<file path="config.mk">
export PLATFORM = asap7
export DESIGN_NAME = hazard_scoreboard
export DESIGN_NICKNAME = d
export VERILOG_FILES = /design/src/rtl/hazard_scoreboard_pkg.sv /design/src/rtl/hazard_md_counter.sv /design/src/rtl/hazard_scoreboard.sv
export SDC_FILE = /design/constraint.sdc
export NUM_CORES = 1
export LEC_CHECK = 0
export ABC_AREA = 1
export BUFFER_PORTS_ARGS = -buffer_cell BUFx4_ASAP7_75t_R
export CORE_AREA = 1 1 8.9 9.1
export CORNER = BC
export DETAILED_ROUTE_END_ITERATION = 8
export DIE_AREA = 0 0 9.9 10.1
export GPL_ROUTABILITY_DRIVEN = 0
export PLACE_DENSITY = 0.79
export SYNTH_ARGS = -nofsm -noshare
export SYNTH_HDL_FRONTEND = slang
export SYNTH_SLANG_ARGS = --single-unit
</file>
<file path="constraint.sdc">
# times in ps, capacitances in fF
create_clock -name clk -period 200 [get_ports clk]
set_input_delay 20 -clock clk [delete_from_list [all_inputs] [get_ports clk]]
set_output_delay 20 -clock clk [all_outputs]
set_load 3 [all_outputs]
</file>
<file path="src/rtl/hazard_scoreboard_pkg.sv">
// Shared pipeline constants: multiply/divide encodings and the default
// width of the Tuse/Tnew timing fields.
package hazard_scoreboard_pkg;

  localparam int TW_DEFAULT = 3;

  localparam logic [1:0] MD_NONE = 2'b00;
  localparam logic [1:0] MD_MULT = 2'b01;
  localparam logic [1:0] MD_DIV  = 2'b10;

  // True for the two encodings that actually start the multiply/divide unit;
  // the reserved encoding behaves like no operation.
  function automatic logic is_md_op(input logic [1:0] md);
    return (md == MD_MULT) || (md == MD_DIV);
  endfunction

endpackage

</file>
<file path="src/rtl/hazard_md_counter.sv">
// Busy counter for the multiply/divide unit. It is reloaded whenever a
// mult or div sits in E and otherwise counts down to zero. Flush is not an
// input: an operation already issued keeps the unit busy until it completes.
module hazard_md_counter
  import hazard_scoreboard_pkg::*;
#(
  parameter int MULT_CYCLES = 5,
  parameter int DIV_CYCLES  = 10
) (
  input  logic       clk,
  input  logic       reset,
  input  logic [1:0] e_md,
  output logic       md_busy
);

  localparam int MAX_CYCLES = (MULT_CYCLES > DIV_CYCLES) ? MULT_CYCLES : DIV_CYCLES;
  localparam int CW         = $clog2(MAX_CYCLES + 1);

  logic [CW-1:0] cnt;

  // Load on an md op in E (load beats decrement), else saturating countdown.
  always_ff @(posedge clk) begin
    if (reset) begin
      cnt <= '0;
    end else if (e_md == MD_MULT) begin
      cnt <= CW'(MULT_CYCLES);
    end else if (e_md == MD_DIV) begin
      cnt <= CW'(DIV_CYCLES);
    end else if (cnt != '0) begin
      cnt <= cnt - CW'(1);
    end
  end

  assign md_busy = (cnt != '0);

endmodule

</file>
<file path="src/rtl/hazard_scoreboard.sv">
// D-stage hazard detection for a 5-stage pipeline. Shadow records of the
// instructions in E/M/W carry destination, remaining time-to-forwardable and
// md kind; the D instruction stalls when an operand is needed before its
// producer can forward it, or when it touches HI/LO while the md unit is busy.
module hazard_scoreboard
  import hazard_scoreboard_pkg::*;
#(
  parameter int TW          = TW_DEFAULT,
  parameter int MULT_CYCLES = 5,
  parameter int DIV_CYCLES  = 10
) (
  input  logic          clk,
  input  logic          reset,
  input  logic          flush,
  input  logic [4:0]    d_rs,
  input  logic [4:0]    d_rt,
  input  logic [TW-1:0] d_rs_tuse,
  input  logic [TW-1:0] d_rt_tuse,
  input  logic [4:0]    d_a3,
  input  logic [TW-1:0] d_tnew,
  input  logic [1:0]    d_md,
  input  logic          d_md_use,
  output logic          stall,
  output logic          IFU_en,
  output logic          F2D_en,
  output logic          D2E_en,
  output logic          D2E_flush,
  output logic          E2M_en,
  output logic          M2W_en,
  output logic          md_busy
);

  // Remaining time only ever counts down, never wraps below zero.
  function automatic logic [TW-1:0] sat_dec(input logic [TW-1:0] t);
    return (t == '0) ? '0 : t - TW'(1);
  endfunction

  // A source collides with a producer when it names the same nonzero
  // register and is needed sooner than the result becomes forwardable.
  // An all-ones tuse can never be below a TW-bit tnew, so "never used" falls out.
  function automatic logic src_hazard(input logic [4:0]    src,
                                      input logic [TW-1:0] tuse,
                                      input logic [4:0]    a3,
                                      input logic [TW-1:0] tnew);
    return (a3 != 5'd0) && (a3 == src) && (tuse < tnew);
  endfunction

  // E record (_p0), M record (_p1), W record (_p2)
  logic [4:0]    a3_p0, a3_p1, a3_p2;
  logic [TW-1:0] tnew_p0, tnew_p1, tnew_p2;
  logic [1:0]    md_p0, md_p1, md_p2;

  logic rs_haz, rt_haz, md_haz;

  // Shadow record pipeline: advance with tnew countdown; stall injects a
  // bubble into E; flush squashes everything; reset beats flush.
  always_ff @(posedge clk) begin
    if (reset || flush) begin
      a3_p0 <= '0; tnew_p0 <= '0; md_p0 <= MD_NONE;
      a3_p1 <= '0; tnew_p1 <= '0; md_p1 <= MD_NONE;
      a3_p2 <= '0; tnew_p2 <= '0; md_p2 <= MD_NONE;
    end else begin
      // ---- D -> E ----
      if (stall) begin
        a3_p0 <= '0; tnew_p0 <= '0; md_p0 <= MD_NONE;
      end else begin
        a3_p0   <= d_a3;
        tnew_p0 <= d_tnew;
        md_p0   <= is_md_op(d_md) ? d_md : MD_NONE;
      end
      // ---- E -> M ----
      a3_p1   <= a3_p0;
      tnew_p1 <= sat_dec(tnew_p0);
      md_p1   <= md_p0;
      // ---- M -> W ----
      a3_p2   <= a3_p1;
      tnew_p2 <= sat_dec(tnew_p1);
      md_p2   <= md_p1;
    end
  end

  hazard_md_counter #(
    .MULT_CYCLES (MULT_CYCLES),
    .DIV_CYCLES  (DIV_CYCLES)
  ) u_md_counter (
    .clk     (clk),
    .reset   (reset),
    .e_md    (md_p0),
    .md_busy (md_busy)
  );

  // Combinational stall decision from current records and D inputs only.
  always_comb begin
    rs_haz = src_hazard(d_rs, d_rs_tuse, a3_p0, tnew_p0) ||
             src_hazard(d_rs, d_rs_tuse, a3_p1, tnew_p1) ||
             src_hazard(d_rs, d_rs_tuse, a3_p2, tnew_p2);
    rt_haz = src_hazard(d_rt, d_rt_tuse, a3_p0, tnew_p0) ||
             src_hazard(d_rt, d_rt_tuse, a3_p1, tnew_p1) ||
             src_hazard(d_rt, d_rt_tuse, a3_p2, tnew_p2);
    md_haz = (is_md_op(d_md) || d_md_use) && (is_md_op(md_p0) || md_busy);
    stall  = rs_haz || rt_haz || md_haz;
  end

  assign IFU_en    = ~stall;
  assign F2D_en    = ~stall;
  assign D2E_en    = ~stall;
  assign D2E_flush = stall;
  assign E2M_en    = 1'b1;
  assign M2W_en    = 1'b1;

endmodule

</file>
# --- Yosys cells after proc, flatten, opt, wreduce, memory -nomap -nowiden ---
# Cells that the tools add are included.
totals:
  inputBits: 30
  wordCells: 70
  ff_bits: 30
  out_inout_bits: 8
classes:
  n_eq_ne: 10
  n_mux: 3
  bitwise_logic: 2
  n_lt_le_gt_ge: 6
  reduce_logical: 37
  add_sub_neg: 3
op_table:
  columns: ["cell", "count"]
  rows:
  - ["5-bit equality test", 6]
  - ["3-bit < comparator", 6]
  - ["5-bit nonzero test", 3]
  - ["1-bit logical AND", 13]
  - ["1-bit logical OR", 11]
  - ["4-bit two-way mux", 2]
  - ["2-bit OR reduction", 4]
  - ["3-bit zero test", 2]
  - ["3-bit by 1-bit subtractor with 3-bit output, second input constant", 2]
  - ["2-bit by 1-bit equality test with 1-bit output, second input constant", 2]
  - ["2-bit equality test, second input constant", 2]
  - ["4-bit nonzero test", 1]
  - ["4-bit by 1-bit subtractor with 4-bit output, second input constant", 1]
  - ["3-bit two-way mux", 1]
  - ["3-bit nonzero test", 1]
  - ["3-bit OR reduction", 1]
  - ["1-bit NOT", 2]
  - ["2-bit nonzero test", 1]

# --- Longest topological paths before layout ---
# Gate-level depths: netlist (run 1).
logic_depth:
  word_depth: 8
  mapped_depth: 10

# --- Cells and area by module ---
# From an unflattened synthesis (run 1), not the netlist that was laid out.
unflattened:
  cells_unflattened: 241
  area_unflattened_um2: 32.543
modules_own_cells:
  columns: ["mod", "seq_area_each_um2", "area_per_inst_um2", "instances", "cells_each"]
  rows:
  - ["hazard_scoreboard", 7.582, 28.927, 1, 213]
  - ["hazard_md_counter", 1.166, 3.616, 1, 28]

# --- Worst setup path before layout (run 1) ---
# OpenSTA, ideal clock, no wires.
synth_path:
  path_kind: "register -> output"
  from: "register a3_p0[1]"
  to: "output F2D_en"
  arrival_time_ps: 191.4
  setup_slack_ps: -11.4
  stages_incl_launch_ff: 10
  path_cell_list: "DFFHQNx1 > XOR2x2 > NAND2x1 > NOR2x1 > NAND3x1 > NAND2x1 > NOR2x2 > NAND2x1 > INVx1 > BUFx2"
synth_via:
  elab_chain_cells: 8
  elab_cells_between_ends: 14
  classes_between: "eq/ne (2); bitwise (1); reduce/logical (11)"
synth_lines:
  columns: ["item", "line_no", "source"]
  rows:
  - ["from (decl)", "hazard_scoreboard.sv:49", "logic [4:0] a3_p0, a3_p1, a3_p2;"]
  - ["from (signal assigned)", "hazard_scoreboard.sv:59", "a3_p0 <= '0; tnew_p0 <= '0; md_p0 <= MD_NONE;"]
  - ["from (signal assigned)", "hazard_scoreboard.sv:65", "a3_p0 <= '0; tnew_p0 <= '0; md_p0 <= MD_NONE;"]
  - ["from (signal assigned)", "hazard_scoreboard.sv:67", "a3_p0 <= d_a3;"]
  - ["5-bit equality test / 5-bit nonzero test (equally long branches)", "hazard_scoreboard.sv:45", "return (a3 != 5'd0) && (a3 == src) && (tuse < tnew);"]
  - ["1-bit logical AND (2 in a row)", "hazard_scoreboard.sv:45", null]
  - ["1-bit logical OR (on tied branches)", "hazard_scoreboard.sv:94, hazard_scoreboard.sv:97", null]
  - ["1-bit logical OR (on tied branches)", "hazard_scoreboard.sv:95, hazard_scoreboard.sv:98", null]
  - ["1-bit logical OR (*) (2 in a row)", "hazard_scoreboard.sv:101", "stall = rs_haz || rt_haz || md_haz;"]
  - ["net D2E_flush", "hazard_scoreboard.sv:27", "output logic D2E_flush,"]
  - ["1-bit NOT (*)", null, null]
  - ["to (decl)", "hazard_scoreboard.sv:25", "output logic F2D_en,"]
# Mark *: on every way through the listed nets, which the timed path passes. The rest lies on a longest branch.

# --- Final worst setup path (run 1) ---
layout_path:
  from: "register a3_p0[2]"
  to: "output IFU_en"
layout_via:
  elab_chain_cells: 8
  elab_cells_between_ends: 14
  classes_between: "eq/ne (2); bitwise (1); reduce/logical (11)"
layout_lines:
  columns: ["item", "line_no", "source"]
  rows:
  - ["5-bit equality test / 5-bit nonzero test (equally long branches)", "hazard_scoreboard.sv:45", null]
  - ["1-bit logical AND (2 in a row)", "hazard_scoreboard.sv:45", null]
  - ["1-bit logical OR (on tied branches)", "hazard_scoreboard.sv:94, hazard_scoreboard.sv:97", null]
  - ["1-bit logical OR (on tied branches)", "hazard_scoreboard.sv:95, hazard_scoreboard.sv:98", null]
  - ["1-bit logical OR (*) (2 in a row)", "hazard_scoreboard.sv:101", null]
  - ["1-bit NOT (*)", "hazard_scoreboard.sv:104", "assign IFU_en = ~stall;"]
  - ["to (decl)", "hazard_scoreboard.sv:24", "output logic IFU_en,"]
# Every way passes the cells marked *; elsewhere a longest branch is shown, timed or not.

==> results of run 1 <==
==> stage by stage <==
| stage | utilization [%] | cell area, µm² | instances | power [mW] |
|---|---|---|---|---|
| 3_3_place_gp | 57.1 | 35.0 | 332 | 0.645 |
| 5_1_grt | 60.4 | 37.0 | 350 | 0.864 |
| 4_1_cts | 59.1 | 36.2 | 345 | 0.810 |
| 3_5_place_dp | 57.1 | 35.0 | 332 | 0.650 |
| 2_1_floorplan | - | 29.9 | 242 | 0.557 |
| 6_report | 60.4 | 37.0 | 350 | 0.839 |
==> registers in the layout, summed over array words and instances (netlist names) <==
name and cells:
a3_p0 5, tnew_p0 3, a3_p1 5, tnew_p1 3
tnew_p2 3, u_md_counter.cnt 4, md_p0 2, a3_p2 5
==> layout make-up <==
class,instances,area [µm²],share of cell area [%]
Clock buffer,8,0.787,2.13
Inverter,29,1.30,3.50
Multi-Input combinational cell,177,19.7,53.2
Sequential cell,30,8.86,23.9
Tap cell,58,1.69,4.57
Tie cell,2,0.0875,0.236
Timing Repair Buffer,46,4.59,12.4
==> worst register-to-register path, stage delays in order (launching register included) <==
cell      delay [ps]
DFFHQNx2          54
XOR2x2            26
NAND2x1           10
NOR2x1            11
NAND3x1           11
NAND2x1           12
NOR2x2            12
BUFx3             14
BUFx3             17
NAND3x2           14
NOR2x1            11
==> final timing paths <==
kind / depth (start not counted) / from / slack, ps / end
worst max-delay path: 9 / a3_p0[2]$_SDFF_PP0_ / -27 / IFU_en
worst min register to register: 1 / a3_p0[4]$_SDFF_PP0_ / 43 / a3_p1[4]$_SDFF_PP0_
worst max register to register: 10 / a3_p0[1]$_SDFF_PP0_ / 0.5 / md_p0[1]$_SDFF_PP0_
worst min-delay path: 3 / d_a3[1] / 2 / a3_p0[1]$_SDFF_PP0_
==> metal layers <==
layer | share of wire (%) | global-route usage (%)
M2 | 38 | 12.5
M3 | 49 | 13.3
M4 | 8.8 | 2.47
M5 | 3.9 | 2.33
M6 | 0 | 0
M7 | 0 | 0
==> report_power, final <==
part	internal [mW]	switching [mW]	leakage [nW]
logic	0.196	0.196	18.3
registers	0.262	0.0236	5.28
clock network	0.0854	0.0770	0.576
==> cells in the final DEF (no fill, tap or decap) <==
cell type	netlist	layout
XNOR2x2	5	5
NOR2x1	50	50
NAND2x1	42	41
NAND3x1	11	11
AOI211x1	1	1
NAND2x2	1	2
AND3x4	1	1
BUFx2	5	11
AO22x1	1	1
NAND3x2	1	2
INVx3	0	1
INVx1	29	28
OAI21x1	8	8
AND3x1	6	6
AOI22x1	2	2
BUFx4	0	32
OA21x2	1	1
OA211x2	4	4
OA22x2	2	2
BUFx12	0	1
AND2x2	9	9
XOR2x2	18	18
NOR2x2	3	3
BUFx3	0	6
TIEHIx1	1	2
AO21x1	2	2
BUFx6f	0	3
DFFHQNx1	30	22
AOI21x1	3	3
BUFx4f	0	1
OAI22x1	1	1
OR2x2	3	3
NOR3x1	1	1
DFFHQNx2	0	8
==> what timing repair did <==
| item | CTS | global route |
|---|---|---|
| setup buffers | 1 | 3 |
| hold buffers | 4 | 1 |
| pin swaps | 4 | 4 |
| setup endpoints to repair | 5 | 14 |
| hold endpoints to repair | 4 | 1 |
| resized for setup | 5 | 10 |
| gates cloned | 0 | 1 |
==> cell families after synthesis <==
logic type / Yosys count
xor gates and xnor gates: 23
and+or+nand+nor: 128
buffers and inverters: 34
AOI/OAI and AO/OA: 25
DFF: 30
other: 1
==> impl_metrics.toml, run 1 <==
[floorplanning]
initial_core_util_pct = 48.6
die_h_um = 10.1
io_pins = 38
die_x_um = 9.90
row_count = 29
die-area_um2 = 100
coreArea_um2 = 61.3

[timing]
hold_violations = 0
maxClockFrequency_mhz = 4410
hold_ws_ps = 1.67
rsz0062_at_grt = "yes"
max_slew.worst_pin.slew_ps = 79.0
skew_ps = 3.17
finalCriticalPeriod_ps = 227
slew-limit-headroom_pct = 75.3
fin_setup_tns_ps = -131
slew_viol_final = 0
setup_slack_ps = -26.7
fin_crit_sh_pct = 113
setup_viol = 5

[critical_path]
crit_buf_inv = 2
cp_common_cell = "NAND2x1"
worst-setup-path-type = "register to primary output"
critPathMaxStageDelay_ps = 53
crit_path_top_delay_cell = "DFFHQNx2"
crit_path_max_fanout = 4
cp-start-kind = "register"
cp.required_ps = 180
cp.arrival_ps = 207
cpLargestDelayFamily = "simple AND/OR/NAND/NOR gates"
end_kind = "primary output"
crit_chain = "XOR2x2 > NAND2x1 > NOR2x1 > NAND3x1 > NAND2x1 > NOR2x2 > NAND2x2 > INVx3 > BUFx6f"

[yosys]
synth.top_cell.area_share_pct = 29.4
synthSimpleGateAreaFrac_pct = 42.4
synth-compound-area-share_pct = 10.3
yosys-top-cells-count = "NOR2x1 (50), NAND2x1 (42), DFFHQNx1 (30)"
yosysMostFrequentCell = "NOR2x1"
ys.flop_type = "DFFHQNx1"
ys_types = 27
async_reset_ff_share_pct = 0
netlist_area_um2 = 29.8
synth_fa_ha_area_share_pct = 0
ys_warn_count = 1
ys_seq_area_share_pct = 29.4
synth_area_leaders = "DFFHQNx1 (29%), NOR2x1 (15%), NAND2x1 (12%), XOR2x2 (9.7%), NAND3x1 (5.9%)"
synthCells = 241
synthXorXnorAreaFrac_pct = 12.4
syn_avg_cell_area_um2 = 0.124
synth_comb_area_leader = "simple AND/OR/NAND/NOR gates"
synth_largest_area_cell = "DFFHQNx1"
synth_seq_cells = 30

[placed_design]
place_ws_ps = 5.24
io_buffers = 35
dp_hpwl_um = 412

[grt]
grt_overflow = 0
grt_max_degree = 11
grt_pass1_wl_um = 787
first_global_vias = 1891
grt_usage_pct = 6.29

[route]
wl_um = 489
wire_per_inst_um = 1.40
viasPerCell = 5.49
first_pass_iters = 3
wl_m2_um = 185
drtIter0Drc = 35
via_count = 1921
m3_length_um = 241
wl_m4_um = 43
ant_nets = 0
drc = 0

[final_layout]
fin_nets = 321
nFillCells = 354
drive_above_1_share_pct = 38.7
synthToLayoutAreaGrowth_pct = 24.3
diodes = 0

[clock_network]
path_clk_slew_ps = 20
cts_tree = "done"
clk_latency_ps = 37
cts_buffers = 5
cts.sinks = 30
cts_root_buf = "BUFx2"
max-clock-path-buffers = 2
htreeDepth = 2

[pwr]
irDropWorstVdd_mv = 5.97
powerDensity_nw_per_um2 = 22700
p_leak_nw = 24.1

[job]
drv_cap = 0

[status]
outcome = "finished, violations left"
failed_checks = "negative setup slack"

[min_path]
hp-class = "input pin to register"
No activity file was read; power rests on OpenSTA's default activity.
==> run 2, diff against run 1 <==
Settings changed: PLACE_DENSITY 0.79 to 0.82.
Clock period 200 ps to 205 ps, I/O delays scaled along.
==> run 2 against run 1 <==
The flow still finishes with violations (negative setup slack). Total power fell by 4.7%. Largest cell class unchanged. Cell count fell by 1.7%. Clock power barely moved. Register-to-register slack improved by 20 ps. Largest power group unchanged. Clock skew increased by 0.61 ps. Routed wire length shrank 7.0%. Critical path depth stayed put. Non-clock buffer count decreased by 5. Combinational power down 7.2%. Sequential share of layout area increased by 0.38 points.
==> impl_metrics.toml, run 2 (synthesis gave the netlist of run 1 again) <==
[min_path]
hp-class = "input pin to register"

[pwr]
powerDensity_nw_per_um2 = 22000
irDropWorstVdd_mv = 4.70
p_leak_nw = 23.2
internal_power_mw = 0.519
swShare_pct = 35.1
seqPwrFrac_pct = 34.8
switching_power_mw = 0.281
clock_power_share_pct = 19.8
p_comb_share_pct = 45.4

[final_layout]
final_common_cell = "NOR2x1"
fin_nets = 315
diodes = 0
final_core_util_pct = 59.2
synthToLayoutAreaGrowth_pct = 21.8
final_cell_area_um2 = 36.3
final_cell_mix = "NOR2x1 (50), NAND2x1 (41), BUFx4 (32)"
drive_above_1_share_pct = 36.4
nFillCells = 325
reg_top3 = "a3_p0 x5, a3_p1 x5, a3_p2 x5"

[critical_path]
cp-start-kind = "register"
crit_path_max_fanout = 5
cp.required_ps = 185
rr_endpoint = "a3_p0[4]$_SDFF_PP0_"
cp.arrival_ps = 212
r2r_slack_ps = 21
r2r-start = "a3_p1[1]$_SDFF_PP0_"
worst-setup-path-type = "register to primary output"
worst-r2r-cell-count = 7
crit_start = "a3_p0[1]$_SDFF_PP0_"
critPathCapture = "F2D_en"
end_kind = "primary output"

[status]
failed_checks = "negative setup slack"
outcome = "finished, violations left"

[clock_network]
clk_latency_ps = 37
cts_buffers = 5
postCtsSetupBuffers = 0
cts_root_buf = "BUFx2"
cts_tree = "done"
max-clock-path-buffers = 2
path_clk_slew_ps = 20
htreeDepth = 2
cts.sinks = 30

[grt]
grt_max_degree = 11
grt_usage_pct = 5.98
grt_overflow = 0
first_global_vias = 1899
grt_pass1_wl_um = 754

[route]
top_layer = "M5"
wl_m4_um = 51
wl_m2_um = 176
drc = 0
viasPerCell = 5.47
wl_um = 455
first_pass_iters = 2
drtIter0Drc = 26
ant_nets = 0
via_count = 1883
wire_per_inst_um = 1.32
m3_length_um = 210

[placed_design]
io_buffers = 35
place_ws_ps = 7.09
dp_hpwl_um = 394
dpl-instance-area_um2 = 34.9

[floorplanning]
coreArea_um2 = 61.3
die_x_um = 9.90
row_count = 29
initial_core_util_pct = 48.6
io_pins = 38
die_h_um = 10.1
die-area_um2 = 100

[timing]
hold_ws_ps = 2.86
slew_viol_final = 0
max_slew.worst_pin.slew_ps = 73.1
setup_viol = 5
finalCriticalPeriod_ps = 232
hold_violations = 0
fin_crit_sh_pct = 113
slew-limit-headroom_pct = 77.2
maxClockFrequency_mhz = 4310
setup_slack_ps = -27.2
rsz0062_at_grt = "yes"
skew_ps = 3.78

[job]
drv_cap = 0
-- run 2: cell count changes in the layout (fill, tap and decap cells not counted) --
| cell | delta |
|---|---|
| BUFx3 | -4 |
| BUFx2 | -1 |
| DFFHQNx2 | -3 |
| DFFHQNx1 | +3 |
| NAND3x2 | -1 |
-- run 2: final cells by class --
| class | instances | area [µm²] | area share [%] |
|---|---|---|---|
| well taps | 58 | 1.69 | 4.66 |
| repair buffers | 41 | 4.17 | 11.5 |
| tie cells | 2 | 0.0875 | 0.241 |
| flip-flops and latches | 30 | 8.82 | 24.3 |
| multi-input cells | 176 | 19.4 | 53.6 |
| clock buffers | 8 | 0.787 | 2.17 |
| inverters | 29 | 1.30 | 3.58 |
-- run 2: worst max-delay path, stage by stage, from the launching register on --
cell,delay (ps)
DFFHQNx2,54
XOR2x2,29
NAND2x1,8
NOR2x1,10
NAND3x1,8
NAND2x1,14
NOR2x2,15
NAND2x2,14
INVx3,9
BUFx6f,14
-- run 2: power groups by stage --
stage	clock (mW)	sequential, mW	combinational [mW]
6_report	0.159	0.278	0.363
5_1_grt	0.167	0.280	0.378
4_1_cts	0.160	0.278	0.351
3_5_place_dp	0	0.287	0.343
3_3_place_gp	0	0.286	0.340
2_1_floorplan	0	0.287	0.252
-- run 2: repair_timing --
action | CTS | global route
gates resized for setup | 5 | 7
endpoints found under the hold margin | 3 | 1
pin swaps | 4 | 3
endpoints found under the setup margin | 5 | 5
hold buffers | 3 | 1
-- run 2: through the flow --
stage | cells | total power, mW | TNS [ps]
after floorplan | 242 | 0.539 | 0
after global placement | 332 | 0.626 | 0
after detailed placement | 332 | 0.629 | 0
after CTS | 343 | 0.788 | -143
after global routing | 344 | 0.824 | -180
final | 344 | 0.800 | -133
-- run 2: how the worst min path moves through the flow --
stage | slack (ps) | to | start | cells past startpoint
finish | 3 | tnew_p0[0]$_SDFF_PP0_ | d_tnew[0] | 3
floorplan | 23 | a3_p0[0]$_SDFF_PP0_ | d_a3[0] | 2
global placement | 41 | a3_p0[4]$_SDFF_PP0_ | d_a3[4] | 3
detailed placement | 41 | tnew_p0[2]$_SDFF_PP0_ | d_tnew[2] | 3
global route | 1 | tnew_p0[0]$_SDFF_PP0_ | d_tnew[0] | 3
CTS | 0.1 | a3_p0[3]$_SDFF_PP0_ | d_a3[3] | 3
-- run 2: layer usage --
metal  global-route usage [%]  vias to the layer above
M1                          -                      828
M7                          0                        -
M3                       12.3                       83
M5                       1.90                        0
M6                          0                        0
M2                       12.4                      954
M4                       2.55                       18
==> run 3, diff against run 2 <==
Settings changed: CELL_PAD_IN_SITES_DETAIL_PLACEMENT set to 0, CELL_PAD_IN_SITES_GLOBAL_PLACEMENT set to 1, CORE_AREA 1 1 8.9 9.1 to 1 1 9.8 10, DIE_AREA 0 0 9.9 10.1 to 0 0 10.8 11, PLACE_DENSITY 0.82 to 0.84.
==> run 3 against run 2 <==
The flow still finishes with violations (negative setup slack). Routed wire length increased by 7.0%. Die area up 19%. First-iteration DRC count fell by 38%. Non-clock buffer count is 2 higher. Largest power group unchanged.
==> impl_metrics.toml, run 3 (synthesis gave the netlist of run 1 again) <==
[status]
outcome = "finished, violations left"
failed_checks = "negative setup slack"

[timing]
slew_viol_final = 0
maxClockFrequency_mhz = 4370
fin_crit_sh_pct = 112
slew-limit-headroom_pct = 76.9
max_slew.worst_pin.slew_ps = 73.9
fin_setup_tns_ps = -115
setup_slack_ps = -23.6
finalCriticalPeriod_ps = 229
rsz0062_at_grt = "yes"
setup_viol = 5
hold_violations = 0
skew_ps = 2.45

[final_layout]
final_cell_mix = "NOR2x1 (50), NAND2x1 (41), BUFx4 (32)"
drive_above_1_share_pct = 37.2
register_area_um2 = 8.84
final_common_cell = "NOR2x1"
multi_input_area_um2 = 19.4
nFillCells = 414
final_cell_area_um2 = 36.7
synthToLayoutAreaGrowth_pct = 23.0
fin_nets = 317
reg_top3 = "a3_p0 x5, a3_p1 x5, a3_p2 x5"
diodes = 0
final_core_util_pct = 47.0

[floorplanning]
coreArea_um2 = 77.9
die_x_um = 10.8
die_h_um = 11
io_pins = 38
initial_core_util_pct = 38.2
die-area_um2 = 119
row_count = 33

[pwr]
p_leak_nw = 23.5
powerDensity_nw_per_um2 = 21700
power_mw = 0.794
irDropWorstVdd_mv = 6.43

[clock_network]
cts.sinks = 30
htreeDepth = 2
cts_buffers = 5
cts_root_buf = "BUFx2"
clk_latency_ps = 37
max-clock-path-buffers = 2
cts_tree = "done"
path_clk_slew_ps = 21

[route]
wl_m4_um = 35
ant_nets = 0
drc = 0
wl_um = 487
via_count = 1848
first_pass_iters = 2
wire_per_inst_um = 1.38
m3_length_um = 232
viasPerCell = 5.22
wl_m2_um = 195
drtIter0Drc = 16

[placed_design]
dp_hpwl_um = 419
dpl-instance-area_um2 = 35.2
io_buffers = 35
place_ws_ps = 7.79

[min_path]
hp-class = "input pin to register"

[critical_path]
critPathMaxStageDelay_ps = 54
crit_path_max_fanout = 5
cp.arrival_ps = 208
cp_common_cell = "NAND2x1"
worst-setup-path-type = "register to primary output"
cp-start-kind = "register"
end_kind = "primary output"
cp.required_ps = 185
crit_chain = "XOR2x2 > NAND2x1 > NOR2x1 > NAND3x1 > NAND2x1 > NOR2x2 > NAND2x2 > INVx3 > BUFx6f"
crit_buf_inv = 2
cpLargestDelayFamily = "simple AND/OR/NAND/NOR gates"
r2r_slack_ps = 9
crit_path_top_delay_cell = "DFFHQNx2"

[grt]
first_global_vias = 1828
grt_max_degree = 11
grt_overflow = 0
grt_pass1_wl_um = 790
grt_usage_pct = 5.34

[job]
drv_cap = 0
run 3: changes by cell type in the layout (fill, tap and decap cells not counted):
cell,previous run,this run
DFFHQNx1,25,24
BUFx4f,1,3
BUFx12,1,0
BUFx2,10,8
DFFHQNx2,5,6
BUFx3,2,5
run 3: power breakdown:
part           internal, mW  switching (mW)
Combinational         0.188           0.183
Clock                0.0678          0.0771
Sequential            0.255          0.0228
run 3: stage by stage:
| step | hold slack, ps | std cells |
|---|---|---|
| 2_1_floorplan | 22.5 | 242 |
| 3_3_place_gp | 40.8 | 340 |
| 3_5_place_dp | 40.7 | 340 |
| 4_1_cts | 0.456 | 351 |
| 5_1_grt | 0.269 | 354 |
| 6_report | 1.30 | 354 |
run 3: worst min-delay path, delay by kind of cell:
| family | cells | cell delay (ps) |
|---|---|---|
| and+or+nand+nor | 1 | 7 |
| buffers and inverters | 2 | 21 |
run 3: layout make-up:
cell class                      count  share of cell area, %
Sequential cell                    30                   24.1
Multi-Input combinational cell    176                   53.0
Inverter                           29                   3.54
Tap cell                           66                   5.25
Tie cell                            2                  0.239
Clock buffer                        8                   1.95
Timing Repair Buffer               43                   11.9
run 3: per-layer routing:
metal,part of all wire (%),global-route usage [%]
M3,48,10.5
M7,0,0
M6,0,0
M2,40,11.2
M4,7.2,2.28
M5,4.9,2.24
run 3: repair_timing:
action                     CTS  global route
hold endpoints to repair     3             0
gates resized for setup     11             2
setup buffers                0             3
pin swaps                    3             7
setup endpoints to repair    5             5
hold buffers                 3             0
run 3: worst paths after layout:
check                     endpoint                 from  cells past startpoint
max                         IFU_en  a3_p0[1]$_SDFF_PP0_                      9
min            a3_p0[4]$_SDFF_PP0_              d_a3[4]                      3
min reg2reg    a3_p1[4]$_SDFF_PP0_  a3_p0[4]$_SDFF_PP0_                      1
max reg2reg  tnew_p0[1]$_SDFF_PP0_  a3_p0[1]$_SDFF_PP0_                      9
